## config.mk

```make
export PLATFORM = ihp-sg13g2
export DESIGN_NAME = updi_echo_filter
export DESIGN_NICKNAME = d
export VERILOG_FILES = /design/src/rtl/updi_echo_filter_pkg.sv /design/src/rtl/updi_echo_filter_sync_fifo.sv /design/src/rtl/updi_echo_filter.sv
export SDC_FILE = /design/constraint.sdc
export NUM_CORES = 1
export LEC_CHECK = 0
export BUFFER_PORTS_ARGS = -buffer_cell sg13g2_buf_2
export CELL_PAD_IN_SITES_DETAIL_PLACEMENT = 0
export CELL_PAD_IN_SITES_GLOBAL_PLACEMENT = 1
export CORE_MARGIN = 20
export CORE_UTILIZATION = 40
export DETAILED_ROUTE_END_ITERATION = 12
export GPL_TIMING_DRIVEN = 0
export PLACE_DENSITY = 0.69
export SYNTH_ARGS = -nofsm -noshare
export SYNTH_HDL_FRONTEND = slang
export SYNTH_SLANG_ARGS = --single-unit
```

## constraint.sdc

```tcl
create_clock -name clk -period 4.1 [get_ports clk]
set_clock_uncertainty 0.2 [all_clocks]
set_input_delay 0.82 -clock clk [delete_from_list [all_inputs] [get_ports clk]]
set_output_delay 0.82 -clock clk [all_outputs]
set_load 0.02 [all_outputs]
```

## src/rtl/updi_echo_filter_pkg.sv

```systemverilog
// Shared UPDI link types and constants for the receive path.
// Holds receiver/filter state enums, data width and the SYNCH byte.
package updi_pkg;

    localparam int UPDI_DATA_BITS = 8;
    localparam logic [7:0] UPDI_SYNCH = 8'h55;

    typedef enum logic [2:0] {
        UART_IDLE,
        UART_START,
        UART_DATA,
        UART_PARITY,
        UART_STOP
    } uart_state_t;

    typedef enum logic {
        RXF_IDLE,
        RXF_COLLECT
    } rxf_state_t;

endpackage

```

## src/rtl/updi_echo_filter_sync_fifo.sv

```systemverilog
// Synchronous FIFO, power-of-2 DEPTH, push+pop allowed even when full.
// Ports: clk, rst (sync, active-high), i_push/i_data, i_pop, o_data
// (head), o_empty, o_full. Push on full without pop is dropped.
module sync_fifo
    import updi_pkg::*;
#(
    parameter int WIDTH = UPDI_DATA_BITS,
    parameter int DEPTH = 4
) (
    input  logic             clk,
    input  logic             rst,
    input  logic             i_push,
    input  logic [WIDTH-1:0] i_data,
    input  logic             i_pop,
    output logic [WIDTH-1:0] o_data,
    output logic             o_empty,
    output logic             o_full
);

    localparam int AW = $clog2(DEPTH);

    logic [AW:0]      r_wr;
    logic [AW:0]      r_rd;
    logic [WIDTH-1:0] r_mem [DEPTH];
    logic             w_do_pop;
    logic             w_do_push;

    assign o_empty   = (r_wr == r_rd);
    assign o_full    = ((r_wr - r_rd) == (AW+1)'(DEPTH));
    assign w_do_pop  = i_pop && !o_empty;
    // a pop frees the slot, so a full queue still accepts a push
    assign w_do_push = i_push && (!o_full || w_do_pop);
    assign o_data    = r_mem[r_rd[AW-1:0]];

    always_ff @(posedge clk) begin
        if (rst) begin
            r_wr <= '0;
            r_rd <= '0;
        end else begin
            if (w_do_push) r_wr <= r_wr + 1'b1;
            if (w_do_pop)  r_rd <= r_rd + 1'b1;
        end
    end

    always_ff @(posedge clk) begin
        if (w_do_push) r_mem[r_wr[AW-1:0]] <= i_data;
    end

endmodule

```

## src/rtl/updi_echo_filter.sv

```systemverilog
// UPDI echo filter: strips self-echoes from rx, forwards response bytes.
// Ports: tx_sent/tx_sent_data (echo push), rx_data/rx_data_valid/
// rx_error (receiver), expect_start/expect_len (collection request),
// resp_data/resp_valid/resp_ready (response FIFO), collecting, and
// 1-clk pulses echo_err, parity_err, unsolicited, timeout, overflow.
// Macro UPDI_ECHO_CHECK_EN: compare echoes against sent bytes.
module updi_echo_filter
    import updi_pkg::*;
#(
    parameter int DATA_BITS      = UPDI_DATA_BITS,
    parameter int ECHO_DEPTH     = 4,
    parameter int RESP_DEPTH     = 16,
    parameter int TIMEOUT_CYCLES = 100000
) (
    input  logic                 clk,
    input  logic                 rst,
    input  logic                 tx_sent,
    input  logic [DATA_BITS-1:0] tx_sent_data,
    input  logic [DATA_BITS-1:0] rx_data,
    input  logic                 rx_data_valid,
    input  logic                 rx_error,
    input  logic                 expect_start,
    input  logic [7:0]           expect_len,
    output logic [DATA_BITS-1:0] resp_data,
    output logic                 resp_valid,
    input  logic                 resp_ready,
    output logic                 collecting,
    output logic                 echo_err,
    output logic                 parity_err,
    output logic                 unsolicited,
    output logic                 timeout,
    output logic                 overflow
);

    localparam int CNT_W =
        (TIMEOUT_CYCLES > 2) ? $clog2(TIMEOUT_CYCLES) : 1;
    localparam logic [CNT_W-1:0] TMO_LAST =
        CNT_W'(TIMEOUT_CYCLES - 1);

    rxf_state_t       r_state;
    logic [7:0]       r_remaining;
    logic [CNT_W-1:0] r_tmo_cnt;
    logic             r_parity_err;
    logic             r_unsolicited;
    logic             r_timeout;
    logic             r_overflow;

    logic w_rx_ev;
    logic w_echo_empty;
    logic w_echo_full;
    logic w_echo_pop;
    logic w_echo_ovf;
    logic w_coll_ev;
    logic w_unsol;
    logic w_resp_push;
    logic w_resp_pop;
    logic w_resp_empty;
    logic w_resp_full;
    logic w_resp_ovf;

    assign w_rx_ev    = rx_data_valid || rx_error;
    // classification uses the echo queue before any same-cycle push
    assign w_echo_pop = w_rx_ev && !w_echo_empty;
    assign w_echo_ovf = tx_sent && w_echo_full && !w_echo_pop;

    assign w_coll_ev = w_rx_ev && w_echo_empty
                     && (r_state == RXF_COLLECT);
    assign w_unsol   = w_rx_ev && w_echo_empty
                     && (r_state == RXF_IDLE);

    assign w_resp_push = w_coll_ev && rx_data_valid && !rx_error;
    assign w_resp_pop  = !w_resp_empty && resp_ready;
    assign w_resp_ovf  = w_resp_push && w_resp_full && !w_resp_pop;

`ifdef UPDI_ECHO_CHECK_EN
    logic [DATA_BITS-1:0] w_echo_head;
    logic                 w_echo_err;
    logic                 r_echo_err;

    assign w_echo_err = w_echo_pop
                      && (rx_error || (rx_data != w_echo_head));

    sync_fifo #(
        .WIDTH (DATA_BITS),
        .DEPTH (ECHO_DEPTH)
    ) u_echo_q (
        .clk     (clk),
        .rst     (rst),
        .i_push  (tx_sent),
        .i_data  (tx_sent_data),
        .i_pop   (w_echo_pop),
        .o_data  (w_echo_head),
        .o_empty (w_echo_empty),
        .o_full  (w_echo_full)
    );

    always_ff @(posedge clk) begin
        if (rst) r_echo_err <= 1'b0;
        else     r_echo_err <= w_echo_err;
    end

    assign echo_err = r_echo_err;
`else
    // only the echo count matters; storage is a single dummy bit
    logic w_echo_head_unused;
    logic w_unused_tx;

    assign w_unused_tx = ^{tx_sent_data, w_echo_head_unused};

    sync_fifo #(
        .WIDTH (1),
        .DEPTH (ECHO_DEPTH)
    ) u_echo_q (
        .clk     (clk),
        .rst     (rst),
        .i_push  (tx_sent),
        .i_data  (1'b0),
        .i_pop   (w_echo_pop),
        .o_data  (w_echo_head_unused),
        .o_empty (w_echo_empty),
        .o_full  (w_echo_full)
    );

    assign echo_err = 1'b0;
`endif

    sync_fifo #(
        .WIDTH (DATA_BITS),
        .DEPTH (RESP_DEPTH)
    ) u_resp_q (
        .clk     (clk),
        .rst     (rst),
        .i_push  (w_resp_push),
        .i_data  (rx_data),
        .i_pop   (w_resp_pop),
        .o_data  (resp_data),
        .o_empty (w_resp_empty),
        .o_full  (w_resp_full)
    );

    always_ff @(posedge clk) begin
        if (rst) begin
            r_state       <= RXF_IDLE;
            r_remaining   <= 8'd0;
            r_tmo_cnt     <= '0;
            r_parity_err  <= 1'b0;
            r_unsolicited <= 1'b0;
            r_timeout     <= 1'b0;
            r_overflow    <= 1'b0;
        end else begin
            r_parity_err  <= (w_coll_ev || w_unsol) && rx_error;
            r_unsolicited <= w_unsol;
            r_overflow    <= w_echo_ovf || w_resp_ovf;
            r_timeout     <= 1'b0;
            if (expect_start && (expect_len != 8'd0)) begin
                r_state     <= RXF_COLLECT;
                r_remaining <= expect_len;
                r_tmo_cnt   <= '0;
            end else if (r_state == RXF_COLLECT) begin
                if (w_coll_ev) begin
                    r_tmo_cnt   <= '0;
                    r_remaining <= r_remaining - 8'd1;
                    if (r_remaining == 8'd1) r_state <= RXF_IDLE;
                end else if (w_echo_empty) begin
                    // turnaround measured only after the last echo
                    if (r_tmo_cnt == TMO_LAST) begin
                        r_state     <= RXF_IDLE;
                        r_remaining <= 8'd0;
                        r_tmo_cnt   <= '0;
                        r_timeout   <= 1'b1;
                    end else begin
                        r_tmo_cnt <= r_tmo_cnt + 1'b1;
                    end
                end
            end
        end
    end

    assign resp_valid  = !w_resp_empty;
    assign collecting  = (r_state == RXF_COLLECT);
    assign parity_err  = r_parity_err;
    assign unsolicited = r_unsolicited;
    assign timeout     = r_timeout;
    assign overflow    = r_overflow;

endmodule

```

**Word-level counts from Yosys, hierarchy flattened**

Memory sizes are Yosys's and may differ from the RTL's. A register that Yosys moved wholly into a read port is not among the register bits.
Cells that the tools add are included.

- Add/subtract/negate cells: 8
- Equal/unequal tests: 6
- Multiplexer cells: 19
- Bitwise gates (word level): 2
- Reduce and logical (&&, ||, !) cells: 38

Operators by type and width:

| operator | count |
|---|---|
| 2-to-1 mux 17 bit | 3 |
| 2-to-1 mux 8 bit | 5 |
| adder 17 x 1 -> 17 bit, second input constant | 1 |
| equality test 17 bit, second input constant | 1 |
| logical AND 1 bit | 17 |
| adder 5 x 1 -> 5 bit, second input constant | 2 |
| 2-to-1 mux 1 bit | 9 |
| equality test 8 x 1 -> 1 bit, second input constant | 1 |
| 2-to-1 mux 4 bit | 2 |
| nonzero test 8 bit | 1 |
| subtractor 8 x 1 -> 8 bit, second input constant | 1 |
| zero test 1 bit | 7 |
| adder 3 x 1 -> 3 bit, second input constant | 2 |
| nonzero test 3 bit | 2 |
| equality test 5 bit | 1 |
| equality test 5 bit, second input constant | 1 |
| logical OR 1 bit | 5 |
| OR reduction 5 bit | 1 |
| subtractor 5 bit | 1 |
| nonzero test 2 bit | 2 |
| equality test 3 bit | 1 |
| equality test 3 bit, second input constant | 1 |
| AND reduction 3 bit | 1 |
| subtractor 3 bit | 1 |
| 3 further kinds | 4 |

- Bits in registers: 46
- Memory bits (writable): 128
- Input port bits: 31
- Memories kept: 1

Memory list:

| memory | depth | bits a word | rd ports | clocked after memory_dff | wr ports | line | RTL |
|---|---|---|---|---|---|---|---|
| u_resp_q.r_mem | 16 | 8 | 1 | 1 | 1 | updi_echo_filter_sync_fifo.sv:24 | `logic [WIDTH-1:0] r_mem [DEPTH];` |

**Depth between registers and ports, before layout**

- Depth after elaboration: 8
- Mapped depth: 9
- Mapped depth without buffers: 5

**Cells and area by module**

A second synthesis with hierarchy kept.

- Cell total of the unflattened synthesis: 806
- Area total of the unflattened synthesis: 17768.0 um^2

By module, submodules not included:

| module | times used | cells an instance | area an instance (um^2) | sequential area each (um^2) |
|---|---|---|---|---|
| sync_fifo at u_resp_q | 1 | 529 | 13404.8 | 6956.4 |
| updi_echo_filter | 1 | 221 | 3272.8 | 1469.7 |
| sync_fifo at u_echo_q | 1 | 56 | 1090.5 | 587.9 |

**Worst setup path after synthesis**

Ideal clock, no wire load.

- Kind: register to output
- Start: register (tool-made name)
- End: output resp_data[0]
- Arrival: 1.208 ns
- Data required time: 3.080 ns
- Path slack: 1.872 ns
- Stages on the path, launching flop included: 5
- Path buffers: 2
- Path through: dfrbpq_1 buf_1 buf_1 mux4_1 mux4_1

RTL lines:

| element | line | RTL |
|---|---|---|
| to (decl) | updi_echo_filter.sv:24 | `output logic [DATA_BITS-1:0] resp_data,` |

==> impl_metrics.json <==
{
  "status": "finished, violations left",
  "violations": "fanout limit",
  "yosysWarningCount": 1,
  "post_synth.cell_area_avg_sq_um": 23.5,
  "yosysSeqAreaShare_pct": 51.6,
  "min_from": "r_remaining[3]",
  "place.detailed.instances": 961,
  "drt-initial-drc-count": 238,
  "design_area_sq_um": 20300,
  "floorplan.io_pins": 46,
  "setup_repair_after_global_routing_missed_its_margin": "no",
  "dieHeight_microns": 246,
  "timing_max_transition_violations_final": 0,
  "num_antenna_cells": 0,
  "cts_inserted_buffers": 49,
  "syn_inst": 720,
  "total_power_mw": 4.67,
  "worstPathRequired_ns": 3.08,
  "critical_path.most_common_cell": "buf_1",
  "first_pass_grt_wire_length_microns": 46400,
  "timing.critical_path.fanout_max": 8,
  "clockRootBuffer": "buf_8",
  "arrival_ns": 2.09,
  "highest_clock_rate_ghz": 0.322,
  "port_buffers": 27,
  "path_clk_slew_ns": 0.03,
  "die_width_microns": 246,
  "ctsResizeCount": 0,
  "crit_chain": "buf_1 -> buf_1 -> buf_1 -> mux4_1 -> mux4_1 -> buf_2",
  "cts_setup_buffers": 0,
  "min_path_type": "reg -> reg",
  "synth-seq-cells": 178,
  "commonest_cells_after_routing_fill_and_taps_aside": "dfrbpq_1, tiehi, mux2_1",
  "cp.buffers_inverters": 4,
  "finalCritPeriodShare_pct": 75.7,
  "ant_nets": 0,
  "place_congestion": 0.498,
  "crit_path_max_delay_family": "buffers and inverters",
  "dr_total_vias": 5946,
  "worst_r2r_src": "u_resp_q.r_wr[3]",
  "fin_crit_ns": 3.11,
  "timing.critical_path.slowest_cell_delay_ns": 0.44,
  "detail_route.wl_per_cell_microns": 29.7,
  "routedLengthmetal2_microns": 16500,
  "rrSetupSlack_ns": 2.02,
  "cap_violations": 0,
  "num-nets-final": 1043,
  "post-synth-top-area-cell": "dfrbpq_1",
  "non_filler_cells_in_the_finished_layout": 1024,
  "starting_density_pct": 41.1,
  "cp-start-kind": "flip-flop",
  "max-vdd-ir-drop_mv": 3.46,
  "timing_worst_setup_path_type": "reg -> out",
  "setup_violations": 0,
  "timing.critical_path.slowest_stage_cell": "buf_1",
  "netlist_area_before_placement_sq_um": 16900,
  "source_to_sink_clock_delay_at_the_later_pin_of_the_worst_skew_pair_ns": 0.37,
  "routed_wire_length_on_metal4_microns": 243,
  "drc_errors_left": 0,
  "global_route.usage.total_pct": 6.80,
  "placed_area_sq_um": 18700,
  "detail_route.first_pass.iterations": 4,
  "yosysTopAreaCellShare_pct": 51.6,
  "maximum_number_of_pins_on_one_net_before_global_route_repair": 17,
  "clock_tree.buffer_depth": 3,
  "most_used_flip_flop_cell_after_synthesis": "dfrbpq_1",
  "grt_pass1_vias": 6482,
  "cts_hold_repair.buffers": 0,
  "fanout_violations": 1,
  "tap_cells": 0,
  "grt-ovfl-total": 0,
  "route.metal3.wl_microns": 13700,
  "tns_ns": 0,
  "clock_sinks": 178,
  "maxUsedRoutingLayer": "Metal4",
  "hold_crit_endpoint": "r_remaining[3]",
  "grt_antenna_before_repair": 0,
  "die_area_sq_um": 60300,
  "tightestPinTransition_ns": 0.575,
  "fin_util_pct": 49.4,
  "holdPathStages": 2,
  "viasPerCell": 5.81,
  "tritoncts": "built",
  "layout-drive-gt1-share_pct": 14.6,
  "timing.slew.headroom_pct": 77.1,
  "post_synth_main_area_contributors": "dfrbpq_1, mux2_1, mux4_1",
  "reg2reg_depth": 10,
  "areaGrowthSynthToFinish_pct": 20.0,
  "powerDensity_nw_per_um2": 230,
  "timing.final.hold_violations": 0,
  "yosysUniqueCellTypes": 36,
  "clock_tree.htree_level_count": 5,
  "floorplan.core_area_sq_um": 41100,
  "power.leakage_nw": 1430,
  "timing.critical_path.to_type": "output port",
  "drt-total-wl_microns": 30500,
  "std_cell_rows": 53,
  "place_hpwl_microns": 21300,
  "critical_path.reg2reg.endpoint": "u_resp_q.r_mem[11][5]"
}
==> where the power goes <==
group | internal (mW) | switching (mW) | total [mW]
Combinational | 0.217 | 0.224 | 0.442
Sequential | 2.45 | 0.0276 | 2.48
Clock | 1.17 | 0.578 | 1.75
Total | 3.84 | 0.830 | 4.67
==> logic make-up after synthesis <==
logic type	after synthesis	synth area share, %
buffers and inverters	90	8.11
XOR/XNOR	33	2.84
multiplexers	175	23.5
flip-flops	178	51.6
other	2	0.0859
AO/OA/AOI/OAI	54	3.60
AND/OR/NAND/NOR	188	10.2
==> Yosys cell counts (3+ instances only) <==
library cell	instances
xor2_1	22
buf_2	4
dfrbpq_1	178
nand2b_1	7
o21ai_1	11
a221oi_1	5
and2_1	7
buf_1	25
nor2_1	44
nor4_1	13
nor3_1	9
or2_1	4
xnor2_1	11
a22oi_1	3
mux4_1	40
nand3_1	18
mux2_1	135
a21oi_1	19
nand4_1	33
a21oi_2	15
buf_4	12
nor2b_1	16
nand2_1	26
buf_8	37
inv_1	11
==> tightest hold or removal path, delay by kind of cell, from the launching register on <==
family,cells,cell delay [ns]
flip-flops,1,0.18
AO/OA/AOI/OAI,1,0.05
AND/OR/NAND/NOR,1,0.04
==> per-layer routing <==
layer   track usage [%]  vias up
Metal2             16.6     2708
Metal3             11.2       48
Metal1                -     3190
Metal4                0        0
Metal5                0        -
==> layout make-up <==
class	count	area, sq um
tie cells	179	1300
clock inverters	14	76.2
inverters	11	59.9
multi-input cells	450	6790
clock buffers	49	1500
repair buffers	64	513
plain buffers	79	1310
fillers	2297	20800
flip-flops and latches	178	8720
==> per-stage QoR <==
step                      worst slack, ns  hold WS [ns]
final                               0.995        0.0988
after global routing                0.840         0.121
after CTS                           0.909         0.102
after detailed placement             1.31        0.0940
after global placement               1.39        0.0893
after floorplan                      1.87        0.0703
==> state kept, by name (all words and copies together), names as in the netlist, named ones only <==
name and count:
u_resp_q.r_mem 128, r_tmo_cnt 17, r_remaining 8, u_resp_q.r_rd 5, u_resp_q.r_wr 5, u_echo_q.r_rd 3
u_echo_q.r_wr 3, collecting 1, overflow 1, parity_err 1, timeout 1, unsolicited 1
==> how the worst max path moves through the flow <==
| stage | slack (ns) | cells past startpoint | startpoint | end |
|---|---|---|---|---|
| 4_1_cts | 0.91 | 6 | flip-flop | resp_data[7] |
| 2_1_floorplan | 1.87 | 4 | flip-flop | resp_data[0] |
| 3_5_place_dp | 1.31 | 6 | flip-flop | resp_data[7] |
| 5_1_grt | 0.84 | 6 | flip-flop | resp_data[7] |
| 6_report | 0.99 | 6 | flip-flop | resp_data[7] |
| 3_3_place_gp | 1.39 | 5 | flip-flop | resp_data[7] |
No activity file was read; power rests on OpenSTA's default activity.
